### config.mk
export PLATFORM = ihp-sg13g2
export DESIGN_NAME = bcedn_input_streamer
export DESIGN_NICKNAME = d
export VERILOG_FILES = /design/src/rtl/bcedn_input_streamer.sv
export SDC_FILE = /design/constraint.sdc
export NUM_CORES = 1
export LEC_CHECK = 0
export BUFFER_PORTS_ARGS = -buffer_cell sg13g2_buf_2
export CAP_MARGIN = 20
export CORE_MARGIN = 22
export CORE_UTILIZATION = 45
export CTS_BUF_LIST = sg13g2_buf_8
export CTS_CLUSTER_SIZE = 5
export DETAILED_ROUTE_END_ITERATION = 8
export SLEW_MARGIN = 20
export SYNTH_ARGS = -nofsm -noshare
export SYNTH_HDL_FRONTEND = slang
export SYNTH_SLANG_ARGS = --single-unit
### constraint.sdc
create_clock -name clk -period 1.5 [get_ports clk]
set_clock_uncertainty 0.05 [all_clocks]
set_input_delay 0.225 -clock clk [delete_from_list [all_inputs] [get_ports clk]]
set_output_delay 0.225 -clock clk [all_outputs]
set_load 0.05 [all_outputs]
### src/rtl/bcedn_input_streamer.sv
// Frame replay streamer feeding the BCEDN adapter: a small FIFO that issues one H*W*D frame per start.
// Optional macro BCEDN_STREAM_STATS_EN adds saturating stall/starve counters as outputs.
module bcedn_input_streamer #(
  parameter int DATA_W       = 8,
  parameter int H            = 32,
  parameter int W            = 32,
  parameter int D            = 3,
  parameter int FIFO_DEPTH   = 16,
  parameter int AFULL_MARGIN = 2
) (
  input  logic                     clk,
  input  logic                     rst,
  input  logic                     start,
  input  logic                     wr_en,
  input  logic signed [DATA_W-1:0] wr_data,
  output logic                     wr_full,
  output logic                     wr_afull,
  input  logic                     pad_stall,
  output logic                     in_en,
  output logic signed [DATA_W-1:0] data_in,
  output logic                     busy,
  output logic                     frame_done,
  output logic                     overflow
`ifdef BCEDN_STREAM_STATS_EN
  ,
  output logic [15:0]              stall_cnt,
  output logic [15:0]              starve_cnt
`endif
);

  localparam int FRAME  = H * W * D;
  localparam int PCNT_W = $clog2(FRAME + 1);
  localparam int PTR_W  = $clog2(FIFO_DEPTH);
  localparam int CNT_W  = $clog2(FIFO_DEPTH + 1);

  localparam logic [CNT_W-1:0]  DEPTH_C  = CNT_W'(FIFO_DEPTH);
  localparam logic [CNT_W-1:0]  MARGIN_C = CNT_W'(AFULL_MARGIN);
  localparam logic [PCNT_W-1:0] LAST_PIX = PCNT_W'(FRAME - 1);

  typedef enum logic [1:0] {IDLE, STREAM, DONE} state_t;

  logic signed [DATA_W-1:0] mem [FIFO_DEPTH];
  logic [PTR_W-1:0]         wr_ptr;
  logic [PTR_W-1:0]         rd_ptr;
  logic [CNT_W-1:0]         count;
  logic [PCNT_W-1:0]        pix_cnt;
  state_t                   state;

  logic                     fifo_empty;
  logic                     push;
  logic                     pop;
  logic                     vld_p1;
  logic signed [DATA_W-1:0] data_p1;

  // Flags derive from the registered count only, so a same-cycle pop never frees a slot for a write.
  assign fifo_empty = (count == '0);
  assign wr_full    = (count == DEPTH_C);
  assign wr_afull   = ((DEPTH_C - count) <= MARGIN_C);
  assign push       = wr_en && !wr_full;
  assign pop        = (state == STREAM) && !fifo_empty && !pad_stall;

  assign in_en   = vld_p1;
  assign data_in = data_p1;

  always_ff @(posedge clk) begin
    if (push) begin
      mem[wr_ptr] <= wr_data;
    end
  end

  // Stage p0 -> p1: pop decision and head word registered onto the adapter interface.
  always_ff @(posedge clk) begin
    if (!rst) begin
      wr_ptr     <= '0;
      rd_ptr     <= '0;
      count      <= '0;
      pix_cnt    <= '0;
      state      <= IDLE;
      vld_p1     <= 1'b0;
      data_p1    <= '0;
      busy       <= 1'b0;
      frame_done <= 1'b0;
      overflow   <= 1'b0;
    end else begin
      if (push) begin
        wr_ptr <= wr_ptr + 1'b1;
      end
      if (pop) begin
        rd_ptr <= rd_ptr + 1'b1;
      end
      case ({push, pop})
        2'b10:   count <= count + 1'b1;
        2'b01:   count <= count - 1'b1;
        default: count <= count;
      endcase

      vld_p1     <= pop;
      data_p1    <= pop ? mem[rd_ptr] : '0;
      frame_done <= 1'b0;

      case (state)
        IDLE: begin
          if (start) begin
            state    <= STREAM;
            pix_cnt  <= '0;
            busy     <= 1'b1;
            overflow <= 1'b0;
          end
        end
        STREAM: begin
          if (pop) begin
            pix_cnt <= pix_cnt + 1'b1;
            if (pix_cnt == LAST_PIX) begin
              state <= DONE;
            end
          end
        end
        DONE: begin
          frame_done <= 1'b1;
          busy       <= 1'b0;
          state      <= IDLE;
        end
        default: state <= IDLE;
      endcase

      // A rejected write is recorded even in the cycle a new frame starts.
      if (wr_en && wr_full) begin
        overflow <= 1'b1;
      end
    end
  end

`ifdef BCEDN_STREAM_STATS_EN
  function automatic logic [15:0] sat_inc(input logic [15:0] v);
    return (v == 16'hFFFF) ? v : v + 16'd1;
  endfunction

  always_ff @(posedge clk) begin
    if (!rst) begin
      stall_cnt  <= '0;
      starve_cnt <= '0;
    end else if ((state == IDLE) && start) begin
      stall_cnt  <= '0;
      starve_cnt <= '0;
    end else if (state == STREAM) begin
      if (fifo_empty) begin
        starve_cnt <= sat_inc(starve_cnt);
      end else if (pad_stall) begin
        stall_cnt <= sat_inc(stall_cnt);
      end
    end
  end
`endif

endmodule

### ihp-sg13g2_excerpts/config.mk
# Excerpt of ihp-sg13g2/config.mk
# A value set with ?= is a default, which the design's own settings replace.
export DONT_USE_CELLS += \
sg13g2_lgcp_1 \
sg13g2_sighold \
sg13g2_slgcp_1 \
sg13g2_dfrbp_2
export IO_PLACER_V ?= Metal2
export IO_PLACER_H ?= Metal3
export CORE_MARGIN ?= 17.5
export PLACE_DENSITY ?= 0.65
export MIN_ROUTING_LAYER    ?= Metal2
export MAX_ROUTING_LAYER    ?= Metal5
### ihp-sg13g2_excerpts/tech.lef
# Excerpt of ihp-sg13g2/lef/sg13g2_tech.lef
LAYER Metal1
  TYPE ROUTING ;
  DIRECTION HORIZONTAL ;
  PITCH 0.42 ;
  WIDTH 0.16 ;
END Metal1
LAYER Metal2
  TYPE ROUTING ;
  DIRECTION VERTICAL ;
  PITCH 0.48 ;
  WIDTH 0.20 ;
END Metal2
LAYER Metal3
  TYPE ROUTING ;
  DIRECTION HORIZONTAL ;
  PITCH 0.42 ;
  WIDTH 0.20 ;
END Metal3
LAYER Metal4
  TYPE ROUTING ;
  DIRECTION VERTICAL ;
  PITCH 0.48 ;
  WIDTH 0.20 ;
END Metal4
LAYER Metal5
  TYPE ROUTING ;
  DIRECTION HORIZONTAL ;
  PITCH 0.42 ;
  WIDTH 0.20 ;
END Metal5
# Excerpt of ihp-sg13g2/lef/sg13g2_stdcell.lef
SITE CoreSite
  CLASS CORE ;
  SIZE 0.48 BY 3.78 ;
END CoreSite
### ihp-sg13g2_excerpts/setRC.tcl
# Excerpt of ihp-sg13g2/setRC.tcl
# kohm/um and pF/um, for estimates until the routed wires are extracted.
set_layer_rc -layer Metal2 -resistance 2.53519E-03 -capacitance 1.69121E-04
set_layer_rc -layer Metal3 -resistance 1.54329E-03 -capacitance 1.82832E-04
set_layer_rc -layer Metal4 -resistance 6.31424E-04 -capacitance 1.66454E-04
set_layer_rc -layer Metal5 -resistance 6.84051E-04 -capacitance 8.57431E-05
set_wire_rc -signal -resistance 2.07259E-03 -capacitance 1.73072E-04
set_wire_rc -clock -resistance 2.48603E-03 -capacitance 1.44812E-04
### ihp-sg13g2_excerpts/cells.lib
/* Excerpt of the cell library that the flow read, with its values unchanged. It holds, for a
   selection of cell families, the type with the most instances after synthesis of run 1. Some cells
   of the worst setup path after synthesis of run 1 are included. Delay tables are given for some
   arcs of that path. Everything else is left out. */
/* ihp-sg13g2/lib/sg13g2_stdcell_typ_1p20V_25C.lib */
library (sg13g2_stdcell_typ_1p20V_25C) {
  delay_model : table_lookup;
  capacitive_load_unit (1,pf);
  leakage_power_unit : "1pW";
  time_unit : "1ns";
  voltage_unit : "1V";
  nom_temperature : 25;
  nom_voltage : 1.2;
  operating_conditions (sg13g2_stdcell_typ_1p20V_25C) {
    process : 1;
    temperature : 25;
    voltage : 1.2;
  }
  lu_table_template (TIMING_DELAY_7x7ds1) {
    variable_1 : input_net_transition;
    variable_2 : total_output_net_capacitance;
  }
  cell (sg13g2_and2_1) {
    area : 9.072;
    cell_leakage_power : 137.61;
    pin (X) {
      direction : "output";
      function : "(A*B)";
    }
    pin (A) {
      direction : "input";
      capacitance : 0.00254256;
    }
    pin (B) {
      direction : "input";
      capacitance : 0.00253612;
    }
  }
  cell (sg13g2_buf_1) {
    area : 7.2576;
    cell_leakage_power : 110.317;
    pin (X) {
      direction : "output";
      function : "A";
    }
    pin (A) {
      direction : "input";
      capacitance : 0.00226339;
    }
  }
  cell (sg13g2_buf_4) {
    area : 14.5152;
    pin (X) {
      direction : "output";
      function : "A";
      timing () {
        related_pin : "A";
        timing_sense : positive_unate;
        timing_type : combinational;
        cell_fall (TIMING_DELAY_7x7ds1) {
          index_1 ("0.0186, 0.0966, 0.174, 0.3294, 0.6408, 1.263, 2.5074");
          index_2 ("0.001, 0.0936, 0.156, 0.2592, 0.432, 0.72, 1.2");
          values ( \
            "0.0624446, 0.126646, 0.162059, 0.219971, 0.3164, 0.47678, 0.744084", \
            "0.0998451, 0.165055, 0.200625, 0.258456, 0.354944, 0.515315, 0.782426", \
            "0.124525, 0.191821, 0.227359, 0.285247, 0.381483, 0.541902, 0.809068", \
            "0.159644, 0.231784, 0.267445, 0.325087, 0.421314, 0.581694, 0.848629", \
            "0.206049, 0.287523, 0.324136, 0.381138, 0.476863, 0.636349, 0.903047", \
            "0.260422, 0.356317, 0.393672, 0.451581, 0.546171, 0.704788, 0.970741", \
            "0.316414, 0.433542, 0.476436, 0.536923, 0.632485, 0.792146, 1.05667" \
          );
        }
      }
    }
    pin (A) {
      direction : "input";
      capacitance : 0.00370215;
    }
  }
  cell (sg13g2_dfrbpq_1) {
    area : 48.9888;
    cell_leakage_power : 510.516;
    pin (Q) {
      direction : "output";
      function : "IQ";
    }
    pin (CLK) {
      direction : "input";
      capacitance : 0.00276968;
    }
    pin (D) {
      direction : "input";
      capacitance : 0.00141962;
    }
    pin (RESET_B) {
      direction : "input";
      capacitance : 0.00508666;
    }
    ff (IQ,IQN) {
      clear : "RESET_B'";
      clocked_on : "CLK";
      next_state : "D";
    }
  }
  cell (sg13g2_mux2_1) {
    area : 18.144;
    cell_leakage_power : 246.339;
    pin (X) {
      direction : "output";
      function : "(!S*A0)+(S*A1)";
    }
    pin (A0) {
      direction : "input";
      capacitance : 0.00278055;
    }
    pin (A1) {
      direction : "input";
      capacitance : 0.00288461;
    }
    pin (S) {
      direction : "input";
      capacitance : 0.00505031;
    }
  }
  cell (sg13g2_nand2b_1) {
    area : 9.072;
    pin (Y) {
      direction : "output";
      function : "!(!A_N*B)";
      timing () {
        related_pin : "A_N";
        timing_sense : positive_unate;
        timing_type : combinational;
        cell_rise (TIMING_DELAY_7x7ds1) {
          index_1 ("0.0186, 0.0966, 0.174, 0.3294, 0.6408, 1.263, 2.5074");
          index_2 ("0.001, 0.0234, 0.039, 0.0648, 0.108, 0.18, 0.3");
          values ( \
            "0.0520899, 0.117563, 0.161084, 0.23316, 0.35317, 0.5536, 0.887144", \
            "0.0854411, 0.151485, 0.195193, 0.267197, 0.387421, 0.587662, 0.921631", \
            "0.106475, 0.173123, 0.216762, 0.288729, 0.409, 0.609352, 0.943071", \
            "0.136113, 0.205001, 0.248552, 0.320037, 0.440378, 0.640785, 0.97438", \
            "0.176159, 0.251246, 0.294552, 0.365985, 0.48575, 0.68581, 1.01954", \
            "0.230913, 0.318409, 0.361631, 0.432675, 0.552261, 0.75204, 1.08467", \
            "0.301708, 0.409804, 0.456663, 0.529058, 0.649462, 0.848381, 1.18183" \
          );
        }
      }
    }
    pin (A_N) {
      direction : "input";
      capacitance : 0.00224218;
    }
    pin (B) {
      direction : "input";
      capacitance : 0.00302537;
    }
  }
  cell (sg13g2_nor2_1) {
    area : 7.2576;
    cell_leakage_power : 82.9235;
    pin (Y) {
      direction : "output";
      function : "!(A+B)";
    }
    pin (A) {
      direction : "input";
      capacitance : 0.00304068;
    }
    pin (B) {
      direction : "input";
      capacitance : 0.00291906;
    }
  }
}
# Use of the excerpt's cells after synthesis of run 1

Cells by type:

| library cell                  | count | area of all instances (um2) |
|---|---|---|
| dfrbpq_1                      | 167   | 8,181.1 |
| mux2_1                        | 129   | 2,340.6 |
| nor2_1                        | 30    | 217.7 |
| buf_1                         | 27    | 196.0 |
| and2_1                        | 16    | 145.2 |
| buf_4                         | 6     | 87.1 |
| nand2b_1                      | 3     | 27.2 |
| types not in the excerpt (32) | 200   | 3,300.3 |
| total                         | 578   | 14,495.2 |

# Cell delays on the worst setup path before layout of run 1

No wires, ideal clock.

Path kind: register to output
Clock arrival at the launching flip-flop: 0.0000 ns

Arc by arc:

| library cell | pins     | edge in and out | input transition (ns) | load (pF) | cell delay (ns) | arrival at the output (ns) |
|---|---|---|---|---|---|---|
| dfrbpq_1     | CLK -> Q | rise -> fall    | 0.0000                | 0.0168    | 0.1839          | 0.1839 |
| buf_16       | A -> X   | fall -> fall    | 0.0597                | 0.0250    | 0.0869          | 0.2708 |
| or4_2        | A -> X   | fall -> fall    | 0.0221                | 0.0036    | 0.2387          | 0.5095 |
| buf_4        | A -> X   | fall -> fall    | 0.0529                | 0.0178    | 0.0906          | 0.6001 |
| nor2_1       | B -> Y   | fall -> rise    | 0.0297                | 0.0554    | 0.3571          | 0.9572 |
| nand2b_1     | A_N -> Y | rise -> rise    | 0.4640                | 0.0500    | 0.2989          | 1.2561 |

Arrival: 1.2561 ns
Data required time: 1.2250 ns
Path slack: -0.0311 ns

==> results.yml, run 1 <==
floorplan:
  core_um2: 31800
  die_h_um: 223
  die_w_um: 223
  rows: 47
  num_io_pins: 27
  start_util_pct: 45.6
  taps: 0
  die_area_um2: 49900
cts:
  ctsHoldBuffers: 0
  cts.sink_count: 167
  root_buffer: "buf_8"
  cts_buffer_depth: 3
  cts_tree: "built"
  htree_levels: 5
  clk-insertion-delay-late_ps: 300
  cts_buffers: 49
  cts.clk_slew.worst_paths_ps: 30
global_routing:
  grt_max_degree: 17
  grt_usage_pct: 6.32
  antenna_found_initial: 0
  gr-total-overflow: 0
  grt_first_pass_wirelength_mm: 36.7
  grt_pass1_vias: 5366
synth:
  netlist_area_um2: 14500
  synth_area_per_cell_um2: 25.1
  netlist_instances: 578
  synth_comb_area_leader: "multiplexers"
  ys_ff_latch: 167
  yosys_warnings: 1
  synth_seq_area_share_pct: 56.4
  muxShareOfSynthArea_pct: 26.7
  ys_types: 39
  synth-simple-area-share_pct: 7.82
  synth_xor_area_share_pct: 1.60
  synth_compound_area_share_pct: 1.98
  synth_ff_type: "dfrbpq_1"
detailed_routing:
  drc: 0
  route.metal4.wl_um: 198
  dr_wl_metal3_mm: 10.7
  drt_iter0_markers: 161
  via_per_inst: 5.79
  dr.pass1.iters: 4
  wl_per_cell_um: 27.8
  drt.antenna.violating_nets: 0
  vias: 4844
  drt-total-wl_mm: 23.2
  wl_metal2_mm: 12.3
cells_and_area:
  syn2layout_area_growth_pct: 17.6
  nFillCells: 1663
  finalNonFillerCells: 837
  drive_above_1_share_pct: 13.5
  final_nets: 845
  n_antenna_cell: 0
timing:
  fmax_mhz: 715
  slew_headroom_pct: 84.0
  period_needed_ps: 1400
  setup_viol: 0
  finalMaxSlewViolations: 0
  tightest_slew_ps: 402
  finalHoldViolCount: 0
  drv_fanout: 1
  rsz0062_at_grt: "false"
  post-route-period-util_pct: 93.2
hold_path:
  hold_depth: 3
  hold_path_class: "in2reg"
  hp-start: "rst"
  whs_endpoint: "busy"
critical_path:
  r2r_end: "mem[7][7]"
  reg2reg_depth: 7
  r2r_slack_ps: 100
  required_ps: 1630
  startpoint_type: "flop"
  r2r-start: "count[0]"
  critical_path.max_fanout: 5
  worst_setup_path_end_kind: "flop"
  crit_type: "reg2reg"
  worstPathArrival_ps: 1530
  startpoint: "count[0]"
place:
  hpwl_mm: 17.4
  portBuffers: 26
  dp.cells: 778
  place.gp.congestion: 0.475
flow_run:
  max_cap_viol_count: 0
outcome:
  outcome: "complete, but fails checks"
  violations: "max-fanout violations"
power:
  ir_drop_uv: 8020
  finalPower_w: 0.0113
  p_leak_nw: 1030
  power.density_nw_per_um2: 661
==> sequential cells by signal, indices dropped and copies added, names as in the netlist <==
signal	cells
in_en	1
mem	128
pix_cnt	12
state	2
frame_done	1
rd_ptr	4
busy	1
overflow	1
data_in	8
count	5
wr_ptr	4
==> cell families (layout without fill, tap and decap cells) <==
family / count (synthesis) / in the layout
AO/OA/AOI/OAI: 29 / 29
XOR/XNOR: 16 / 16
buffers and inverters: 74 / 167
flip-flops: 167 / 167
multiplexers: 169 / 169
other: 1 / 167
AND/OR/NAND/NOR: 122 / 122
==> per-layer routing <==
| metal | up-vias | track usage (%) | part of all wire (%) |
|---|---|---|---|
| Metal1 | 2574 | - | - |
| Metal2 | 2220 | 15.0 | 53 |
| Metal3 | 50 | 10.7 | 46 |
| Metal4 | 0 | 0.0437 | 0.85 |
| Metal5 | - | 0 | 0 |
==> worst max-delay path by stage <==
stage                  to  cells past startpoint  slack (ps)
2_1_floorplan    wr_afull                      5         160
3_3_place_gp   mem[11][7]                      6           3
3_5_place_dp   mem[11][5]                      6         -20
4_1_cts         mem[5][3]                      6          40
5_1_grt         mem[7][2]                      7           9
6_report        mem[7][7]                      7         100
==> through the flow <==
stage / hold WS [ps] / utilization [%] / setup slack (ps) / TNS (ps) / cell area (um2)
final: 80.0 / 53.6 / 101 / 0 / 17000
after global routing: 67.7 / 53.6 / 9.31 / 0 / 17000
after detailed placement: 238 / 49.7 / -23.0 / -140 / 15800
after global placement: 226 / 49.7 / 3.49 / 0 / 15800
after CTS: 59.9 / 53.5 / 36.9 / 0 / 17000
after floorplan: 247 / - / 163 / 0 / 15700
==> synthesized netlist by cell type, types with 2 or more instances <==
| master | instances | area share [%] |
|---|---|---|
| mux4_1 | 40 | 11 |
| nand2b_1 | 3 | 0.19 |
| nor2b_1 | 8 | 0.50 |
| or2_1 | 2 | 0.13 |
| buf_2 | 17 | 1.1 |
| o21ai_1 | 11 | 0.69 |
| buf_8 | 10 | 1.6 |
| nor3_1 | 6 | 0.38 |
| nor2_1 | 30 | 1.5 |
| nor3_2 | 2 | 0.23 |
| and2_1 | 16 | 1.0 |
| nand4_1 | 6 | 0.45 |
| buf_4 | 6 | 0.60 |
| nand2_1 | 13 | 0.65 |
| nand3b_1 | 3 | 0.26 |
| and3_1 | 5 | 0.44 |
| buf_1 | 27 | 1.4 |
| a21oi_1 | 12 | 0.75 |
| xnor2_1 | 11 | 1.1 |
| nor4_1 | 7 | 0.53 |
| a221oi_1 | 2 | 0.20 |
| a22oi_1 | 2 | 0.15 |
| dfrbpq_1 | 167 | 56 |
| xor2_1 | 5 | 0.50 |
| mux2_1 | 129 | 16 |
| nand3_1 | 13 | 0.81 |
| inv_1 | 13 | 0.49 |
==> where the power goes <==
group          internal (W)  total (W)  switching, W
Combinational      0.000448   0.000837      0.000389
Sequential          0.00658    0.00671      0.000133
Clock               0.00240    0.00372       0.00131
==> repair_timing <==
item	CTS	global route
setup buffers	1	2
setup endpoints to repair	5	31
pin swaps	1	2
gates resized for setup	0	7
==> critical path, cell delays in order, from the launching register on <==
cell,delay (ps)
dfrbpq_1,170
or4_2,250
o21ai_1,160
buf_1,130
nor2_1,70
nand2_1,60
buf_1,180
mux2_1,210
==> area by class of cell <==
class | count | area (um2) | area share (%)
clock buffer | 49 | 1160 | 6.78
multi-input combinational | 336 | 5530 | 32.5
clock inverter | 7 | 38.1 | 0.224
inverter | 13 | 70.8 | 0.415
tie | 167 | 1210 | 7.11
sequential | 167 | 8180 | 48.0
timing repair buffer | 98 | 851 | 4.99
==> layout by cell type (no fill, tap or decap), types with 8 or more instances in the layout <==
| master | instances |
|---|---|
| dfrbpq_1 | 167 |
| tiehi | 167 |
| mux2_1 | 129 |
| buf_8 | 50 |
| buf_1 | 47 |
| buf_2 | 44 |
| mux4_1 | 40 |
| nor2_1 | 29 |
| inv_1 | 20 |
| and2_1 | 16 |
| nand3_1 | 13 |
| nand2_1 | 12 |
| a21oi_1 | 12 |
| o21ai_1 | 11 |
| xnor2_1 | 11 |
| nor2b_1 | 8 |
Note: power is estimated with default switching activity, not from simulation.
==> run 2: changes to the inputs <==
--- a/config.mk
+++ b/config.mk
@@ -8,10 +8,11 @@
 export BUFFER_PORTS_ARGS = -buffer_cell sg13g2_buf_2
 export CAP_MARGIN = 20
 export CORE_MARGIN = 22
-export CORE_UTILIZATION = 45
+export CORE_UTILIZATION = 40
 export CTS_BUF_LIST = sg13g2_buf_8
 export CTS_CLUSTER_SIZE = 5
 export DETAILED_ROUTE_END_ITERATION = 8
+export SETUP_SLACK_MARGIN = 0.4
 export SLEW_MARGIN = 20
 export SYNTH_ARGS = -nofsm -noshare
 export SYNTH_HDL_FRONTEND = slang
==> results.yml, run 2 (same netlist as run 1, synthesis figures left out) <==
detailed_routing:
  vias: 5045
  drt-total-wl_mm: 25.4
  drt.antenna.violating_nets: 0
  dr.pass1.iters: 4
  drc: 0
  via_per_inst: 5.66
  drt_iter0_markers: 235
  wl_per_cell_um: 28.5
cts:
  root_buffer: "buf_8"
  cts_tree: "built"
  cts_buffers: 49
  ctsHoldBuffers: 0
  cts.sink_count: 167
  htree_levels: 5
  cts.clk_slew.worst_paths_ps: 30
  clk-insertion-delay-late_ps: 310
  cts_buffer_depth: 3
cells_and_area:
  seqCellArea_um2: 8200
  fin_area_um2: 18300
  multi_input_area_um2: 5740
  syn2layout_area_growth_pct: 26.4
  final_nets: 900
  n_antenna_cell: 0
  top_register: "mem"
  final_util_pct: 51.0
  layout.cells.most_common: "tiehi"
  nFillCells: 1887
  finalNonFillerCells: 892
  largest_reg_flops: 128
  drive_above_1_share_pct: 22.0
  final_cell_mix: "tiehi (167), dfrbpq_1 (159), mux2_1 (129)"
critical_path:
  r2r_end: "overflow"
  startpoint_type: "flop"
  worst_setup_path_end_kind: "flop"
  reg2reg_depth: 12
  crit_type: "reg2reg"
  required_ps: 1610
  r2r-start: "count[0]"
  worstPathArrival_ps: 1600
  critical_path.max_fanout: 3
  r2r_slack_ps: 9
timing:
  tightest_slew_ps: 397
  drv_fanout: 1
  post-route-period-util_pct: 99.4
  finalHoldViolCount: 0
  slew_headroom_pct: 84.2
  setup_viol: 0
  setup_tns_ps: 0
  finalMaxSlewViolations: 0
  hold-worst-slack_ps: 79.3
  fmax_mhz: 671
  rsz0062_at_grt: "true"
  period_needed_ps: 1490
floorplan:
  core_um2: 35900
  die_h_um: 234
  start_util_pct: 40.3
  taps: 0
  rows: 50
  num_io_pins: 27
  die_w_um: 234
  die_area_um2: 54900
global_routing:
  grt_usage_pct: 6.24
  grt_max_degree: 17
  grt_pass1_vias: 5472
  grt_first_pass_wirelength_mm: 39.1
  gr-total-overflow: 0
  antenna_found_initial: 0
power:
  p_switching_w: 0.00194
  p_leak_nw: 1240
  pwr-share-seq_pct: 58.2
  combPwrFrac_pct: 9.4
  ir_drop_uv: 10400
  intPower_w: 0.00961
  power.density_nw_per_um2: 631
  clkPwrFrac_pct: 32.4
  swShare_pct: 16.8
hold_path:
  whs_endpoint: "mem[7][6]"
  hold_depth: 2
  hold_path_class: "in2reg"
  hp-start: "wr_data[6]"
place:
  dpl_cell_area_um2: 15900
  place.gp.congestion: 0.466
  portBuffers: 26
  dp.cells: 775
  hpwl_mm: 17.6
outcome:
  violations: "max-fanout violations"
  outcome: "complete, but fails checks"
flow_run:
  max_cap_viol_count: 0
-- run 2: cell types whose count changed in the layout (fill, tap and decap cells not counted), moves of 9 or more --
| cell | previous run | this run |
|---|---|---|
| buf_8 | 50 | 80 |
| buf_1 | 47 | 66 |
| nand2_1 | 12 | 3 |
| nand2_2 | 2 | 11 |
-- run 2: final cells by class --
type	instances	share of cell area [%]
inverter	13	0.396
clock buffer	49	6.31
multi-input combinational	336	31.3
sequential	167	44.7
clock inverter	7	0.208
tie	167	6.62
timing repair buffer	153	10.4
-- run 2: metal layers --
layer	routed length [um]	GRT usage, %
Metal5	14	0
Metal4	565	0.112
Metal3	10200	9.36
Metal2	14600	16.3
-- run 2: critical path: stages (launching register included) --
cell	delay (ps)
dfrbpq_2	180
or4_2	270
buf_8	90
nor2_2	80
buf_1	100
buf_2	80
buf_1	60
buf_1	70
buf_1	70
buf_1	70
buf_1	70
nand3_1	100
o21ai_1	60
-- run 2: how the worst max path moves through the flow --
| stage | start | endpoint | slack, ps |
|---|---|---|---|
| 2_1_floorplan | count[3] | wr_afull | 180 |
| 6_report | count[0] | overflow | 9 |
| 3_3_place_gp | wr_en | mem[15][5] | -80 |
| 5_1_grt | count[0] | overflow | -50 |
| 4_1_cts | count[3] | wr_afull | 120 |
| 3_5_place_dp | count[3] | mem[15][5] | -100 |
-- run 2: timing repair --
| action | in CTS | in global routing |
|---|---|---|
| setup buffers | 48 | 13 |
| resized for setup | 84 | 27 |
| pin swaps | 25 | 25 |
| setup endpoints to repair | 164 | 166 |
-- run 2: power by group through the flow --
stage,sequential [W],clock (W),combinational (W)
floorplan,0.00673,0,0.000700
global placement,0.00675,0,0.000805
detailed placement,0.00677,0,0.000831
CTS,0.00672,0.00378,0.000988
global route,0.00675,0.00398,0.00118
finish,0.00672,0.00374,0.00109
-- run 2: metrics by stage --
stage	worst slack (ps)	power (W)
after floorplan	180	0.00743
after global placement	-75.5	0.00756
after detailed placement	-103	0.00760
after CTS	121	0.0115
after global routing	-51.3	0.0119
final	8.69	0.0116
